==> src/rtl/times5_stream_kernel.sv <==
// times5_stream_kernel: block-level handshake kernel that generates a frame
// of N_PIXELS samples (0,1,2,... mod 2^IN_W), streams out sample*5 one per
// cycle and accumulates a 32-bit checksum of the products.

module times5_stream_kernel_chk (
    input logic clk,
    input logic rst,
    input logic ap_idle,
    input logic ap_ready,
    input logic ap_done,
    input logic hw_output_vld,
    input logic hw_output_last
);

    // Ready for the last sample is always followed by done.
    a_ready_then_done : assert property (@(posedge clk) disable iff (rst)
        ap_ready |=> ap_done);

    // Done coincides with the final, valid product.
    a_done_has_last : assert property (@(posedge clk) disable iff (rst)
        ap_done |-> (hw_output_vld && hw_output_last));

    // Last is only ever flagged on a valid product.
    a_last_implies_vld : assert property (@(posedge clk) disable iff (rst)
        hw_output_last |-> hw_output_vld);

    // Nothing streams while idle.
    a_idle_quiet : assert property (@(posedge clk) disable iff (rst)
        ap_idle |-> !hw_output_vld);

    // Idle and done are mutually exclusive state decodes.
    a_idle_done_excl : assert property (@(posedge clk) disable iff (rst)
        !(ap_idle && ap_done));

endmodule

module times5_stream_kernel #(
    parameter int N_PIXELS = 64,
    parameter int IN_W     = 8,
    parameter int OUT_W    = 16
) (
    input  logic             ap_clk,
    input  logic             ap_rst,
    input  logic             ap_start,
    output logic             ap_idle,
    output logic             ap_ready,
    output logic             ap_done,
    output logic [OUT_W-1:0] hw_output_value,
    output logic             hw_output_vld,
    output logic             hw_output_last,
    output logic [31:0]      checksum
);

    // idx counts 0..N_PIXELS, so it needs room for N_PIXELS itself.
    localparam int IDX_W = $clog2(N_PIXELS + 1);
    localparam logic [IDX_W-1:0] LAST_IDX = IDX_W'(N_PIXELS - 1);

    typedef enum logic [1:0] {
        ST_IDLE = 2'd0,
        ST_RUN  = 2'd1,
        ST_DONE = 2'd2
    } state_t;

    state_t             state_r;
    state_t             state_nxt_s;
    logic [IDX_W-1:0]   idx_r;
    logic [IN_W-1:0]    sample_s;
    logic [OUT_W-1:0]   product_s;
    logic               is_last_s;
    logic [OUT_W-1:0]   value_r;
    logic               vld_r;
    logic               last_r;
    logic [31:0]        checksum_r;

    // Multiply by five as a shift-and-add; the zero-extension to OUT_W
    // happens before the shift so no product bits are lost.
    function automatic logic [OUT_W-1:0] times5(input logic [IN_W-1:0] x);
        logic [OUT_W-1:0] xe;
        xe = OUT_W'(x);
        return (xe << 2) + xe;
    endfunction

    // Input sample is idx modulo 2^IN_W: truncate or zero-extend idx.
    generate
        if (IDX_W >= IN_W) begin : g_sample_trunc
            assign sample_s = idx_r[IN_W-1:0];
        end else begin : g_sample_ext
            assign sample_s = {{(IN_W - IDX_W){1'b0}}, idx_r};
        end
    endgenerate

    assign product_s = times5(sample_s);
    assign is_last_s = (idx_r == LAST_IDX);

    // State register.
    always_ff @(posedge ap_clk or posedge ap_rst) begin
        if (ap_rst) begin
            state_r <= ST_IDLE;
        end else begin
            state_r <= state_nxt_s;
        end
    end

    // Next-state logic: IDLE waits for start, RUN issues N_PIXELS samples,
    // DONE lasts exactly one cycle.
    always_comb begin
        state_nxt_s = state_r;
        case (state_r)
            ST_IDLE: begin
                if (ap_start) begin
                    state_nxt_s = ST_RUN;
                end else begin
                    state_nxt_s = ST_IDLE;
                end
            end
            ST_RUN: begin
                if (is_last_s) begin
                    state_nxt_s = ST_DONE;
                end else begin
                    state_nxt_s = ST_RUN;
                end
            end
            ST_DONE: begin
                state_nxt_s = ST_IDLE;
            end
            default: begin
                state_nxt_s = ST_IDLE;
            end
        endcase
    end

    // Handshake flags decoded directly from state and idx.
    always_comb begin
        ap_idle  = 1'b0;
        ap_ready = 1'b0;
        ap_done  = 1'b0;
        case (state_r)
            ST_IDLE: begin
                ap_idle = 1'b1;
            end
            ST_RUN: begin
                if (is_last_s) begin
                    ap_ready = 1'b1;
                end else begin
                    ap_ready = 1'b0;
                end
            end
            ST_DONE: begin
                ap_done = 1'b1;
            end
            default: begin
                ap_idle = 1'b0;
            end
        endcase
    end

    // Sample counter, product register and checksum accumulator.
    always_ff @(posedge ap_clk or posedge ap_rst) begin
        if (ap_rst) begin
            idx_r      <= {IDX_W{1'b0}};
            value_r    <= {OUT_W{1'b0}};
            vld_r      <= 1'b0;
            last_r     <= 1'b0;
            checksum_r <= 32'd0;
        end else begin
            case (state_r)
                ST_IDLE: begin
                    vld_r  <= 1'b0;
                    last_r <= 1'b0;
                    if (ap_start) begin
                        idx_r      <= {IDX_W{1'b0}};
                        checksum_r <= 32'd0;
                    end
                end
                ST_RUN: begin
                    value_r    <= product_s;
                    vld_r      <= 1'b1;
                    last_r     <= is_last_s;
                    checksum_r <= checksum_r + 32'(product_s);
                    idx_r      <= idx_r + {{(IDX_W - 1){1'b0}}, 1'b1};
                end
                ST_DONE: begin
                    // The final product was visible during DONE; drop the
                    // valid/last flags as we return to IDLE, keep the data.
                    vld_r  <= 1'b0;
                    last_r <= 1'b0;
                end
                default: begin
                    vld_r  <= 1'b0;
                    last_r <= 1'b0;
                end
            endcase
        end
    end

    assign hw_output_value = value_r;
    assign hw_output_vld   = vld_r;
    assign hw_output_last  = last_r;
    assign checksum        = checksum_r;

    times5_stream_kernel_chk u_chk (
        .clk            (ap_clk),
        .rst            (ap_rst),
        .ap_idle        (ap_idle),
        .ap_ready       (ap_ready),
        .ap_done        (ap_done),
        .hw_output_vld  (vld_r),
        .hw_output_last (last_r)
    );

endmodule

==> config.mk <==
export PLATFORM = ihp-sg13g2
export DESIGN_NAME = times5_stream_kernel
export DESIGN_NICKNAME = d
export VERILOG_FILES = /design/src/rtl/times5_stream_kernel.sv
export SDC_FILE = /design/constraint.sdc
export NUM_CORES = 1
export LEC_CHECK = 0
export BUFFER_PORTS_ARGS = -buffer_cell sg13g2_buf_2
export CORE_ASPECT_RATIO = 0.6
export CORE_MARGIN = 20
export CORE_UTILIZATION = 35
export DETAILED_ROUTE_END_ITERATION = 8
export GPL_TIMING_DRIVEN = 0
export SLEW_MARGIN = 20
export SYNTH_ARGS = -nofsm -noshare
export SYNTH_HDL_FRONTEND = slang
export SYNTH_SLANG_ARGS = --single-unit
export TNS_END_PERCENT = 20
==> constraint.sdc <==
create_clock -name ap_clk -period 2.7 [get_ports ap_clk]
set_input_delay 0.135 -clock ap_clk [delete_from_list [all_inputs] [get_ports ap_clk]]
set_output_delay 0.135 -clock ap_clk [all_outputs]
set_load 0.03 [all_outputs]
==> results.md <==
- Clk root buf: buf_8
- Vias in the first global route: 3122
- PwrDens: between 600 and 700 nW/um^2
- Flop-to-flop setup slack: roughly 0.16 ns
- Synthesized flop and latch total: between 50 and 60
- P&R area growth vs syn: 17.0%
- Final cell count without fillers: slightly below 500
- Worst setup SP type: flop
- Syn Std Cell Area: roughly 6000 sq um
- Core area: ~17000 sq um
- H-tree levels: 3
- GPL Wtd Cong: about 0.5
- Crit path required time: approximately 2.8 ns
- Ratio of cells with drive above 1 in the final layout: 0.163
- FF-to-FF Start: idx_r[0]
- Register area share after synthesis: 0.426
- Hold Path Origin: hw_output_value[3]
- Metal3 wire len: roughly 7.2 mm
- DR iter-0 viols: approximately 130
- RSZ-0062 raised after global routing: false
- Hold path depth: 2
- Hold Path Sink: hw_output_value[3]
- Inserted Clock Buffers: 9
- WL per Instance: between 20 and 30 um
- Final Cycle Share: 0.941
- Worst skew pair latency: 0.18 ns
- Drt via density: approximately 6.1
- Max-fanout violation count: 0
- Initial antenna violation count: 0
- Final Critical Period: roughly 2.5 ns
- Worst vdd ir: around 7800 uV
- Number of buffers on the longest clock path: 2
- First-pass GRT wire length: 20.8 mm
- Die width: between 200 and 250 um
- CTS Hold Bufs: 0
- Yosys cell types: 35
- Clock Skews: about 0.0048 ns
- Nets: 498
- Synth Area per Inst: about 15 sq um
- Final Util: 0.423
- Setup tns final: 0 ns
- Initial core utilization: 0.361
- DR pass1 iterations: 4
- Placed cell area: 6680 sq um
- Clock transition at path regs: about 0.030 ns
- Worst min-delay path class: reg2reg
- I/O pins: 56
- Congestion Overflow GR: 0
- R2R depth: 14
- Mapped Cells: 390
- Design Area, Final: 7000 sq um
- Fin. max-slew vios: 0
- DR WL Metal4: 400 um
- DRT antenna net count: 0
- Critical path arrival: 2.60 ns
- Tap cells: 0
- Crit path kind: reg2reg
- Final-report hold violation count: 0
- Cell Count Post-Placement: ~470
- FF-to-FF End: checksum[18]
- Post-synth top area share: 0.426
- Max-Cap Viols: 0
- DRC violations left: 0
- Yosys top cell by area: dfrbpq_1
- CTS tree: built
- Worst-margin pin slew: approximately 0.30 ns
- Relative slew slack: 0.882
- Final setup vio count: 0
- Synth top area cells: dfrbpq_1 (43%), o21ai_1 (7.3%), xnor2_1 (4.6%)
- CTS sink count: 52
- YS warnings: 1
- Post-Route WL: roughly 14 mm
- Worst-path fanout max: 8
- Global Route Usage Sum: 0.0628
- Static Leakage: about 630 nW
- Std cell rows: 26
- Fmax: approximately 400 MHz
- N_diodes: 0
- Port bufs: just under 50
- Die H: 141 um
- Via count: between 3000 and 4000
- DRT Metal2 WL: 6.17 mm
- DP Wirelength: approximately 11 mm
- Status: finished clean
- Worst setup EP type: flop
- Die footprint: 29500 sq um
- Fill cell count: slightly above 1000
- Largest net degree at the start of global routing: 9
==> metrics by stage <==
step                hold WS, ns  setup WS, ns  power (mW)
detailed placement        0.277       0.00493        3.88
CTS                       0.286        0.0642        4.34
finish                    0.282         0.160        4.42
global route              0.305      0.000917        4.69
global placement          0.272         0.341        3.75
floorplan                 0.350         0.675        3.31
==> cell families (layout without fill, tap and decap cells) <==
logic type / after synthesis / after routing / synth area share
other cells: 1 / 6 / 0.00121
buf+inv: 60 / 162 / 0.0977
compound gates: 94 / 94 / 0.160
flops: 52 / 52 / 0.426
mux: 15 / 15 / 0.0458
xor+xnor: 20 / 20 / 0.0485
simple gates: 148 / 148 / 0.221
==> repair_timing <==
item,in CTS,in global routing
endpoints found under the setup margin,2,19
setup buffers,3,7
pin swaps,1,4
gates resized for setup,0,0
==> metal layers <==
| metal | GRT usage | share of wire | vias up |
|---|---|---|---|
| Metal1 | - | - | 1581 |
| Metal2 | 0.128 | 0.44 | 1383 |
| Metal3 | 0.123 | 0.52 | 65 |
| Metal4 | 0.000612 | 0.029 | 4 |
| Metal5 | 0 | 0.0055 | - |
==> cells in the mapped netlist (all sizes together) <==
| master | n |
|---|---|
| a21o | 13 |
| a21oi | 19 |
| a221oi | 9 |
| a22oi | 5 |
| and2 | 14 |
| and3 | 3 |
| and4 | 3 |
| buf | 29 |
| dfrbpq | 52 |
| inv | 31 |
| mux2 | 15 |
| nand2 | 29 |
| nand2b | 4 |
| nand3 | 18 |
| nand3b | 1 |
| nand4 | 11 |
| nor2 | 35 |
| nor2b | 6 |
| nor3 | 10 |
| nor4 | 1 |
| o21ai | 48 |
| or2 | 7 |
| or3 | 6 |
| tielo | 1 |
| xnor2 | 19 |
| xor2 | 1 |
==> final cells by class <==
class                   instances  area [sq um]  area share
multi-input cells             277          2840       0.406
inverters                      31           169      0.0241
repair buffers                 89           746       0.107
plain buffers                  29           415      0.0594
clock inverters                 4          21.8     0.00311
tie cells                       6          43.5     0.00622
flip-flops and latches         52          2550       0.364
clock buffers                   9           212      0.0303
==> sequential cells by signal (all words and copies together) (netlist names) <==
signal / flops
idx_r: 7
hw_output_value: 10
checksum: 32
hw_output_last: 1
hw_output_vld: 1
state_r: 1
==> worst max-delay path by stage <==
stage,from,end,slack (ns)
finish,idx_r[0],checksum[18],0.16
global route,idx_r[1],checksum[18],0.0009
detailed placement,idx_r[1],checksum[27],0.005
global placement,idx_r[2],checksum[27],0.34
floorplan,checksum[1],checksum[13],0.68
CTS,idx_r[1],checksum[29],0.06
==> report_power, final <==
group          switching [mW]  internal, mW
Sequential              0.156          1.47
Combinational            1.30          1.05
Clock                   0.194         0.250
==> worst max-delay path, stage by stage (launching register included) <==
cell,delay (ns)
dfrbpq_1,0.26
buf_8,0.12
buf_1,0.18
nand2_1,0.14
nor3_2,0.12
nor3_1,0.09
a221oi_1,0.27
a221oi_1,0.18
or2_1,0.19
a221oi_1,0.17
buf_4,0.16
or2_2,0.09
buf_2,0.15
nand4_1,0.15
mux2_1,0.17
==> cells in the final DEF, fill, tap and decap left out, types with 6 or more instances in the layout <==
cell and instances:
a21o_1 13, a21oi_1 19, a221oi_1 9, and2_1 14, buf_1 53, buf_2 52
buf_8 15, dfrbpq_1 52, inv_1 35, mux2_1 14, nand2_1 29, nand3_1 18
nand4_1 11, nor2_1 35, nor3_1 9, o21ai_1 48, tielo 6, xnor2_1 19
Note: power is estimated with default switching activity, not from simulation.
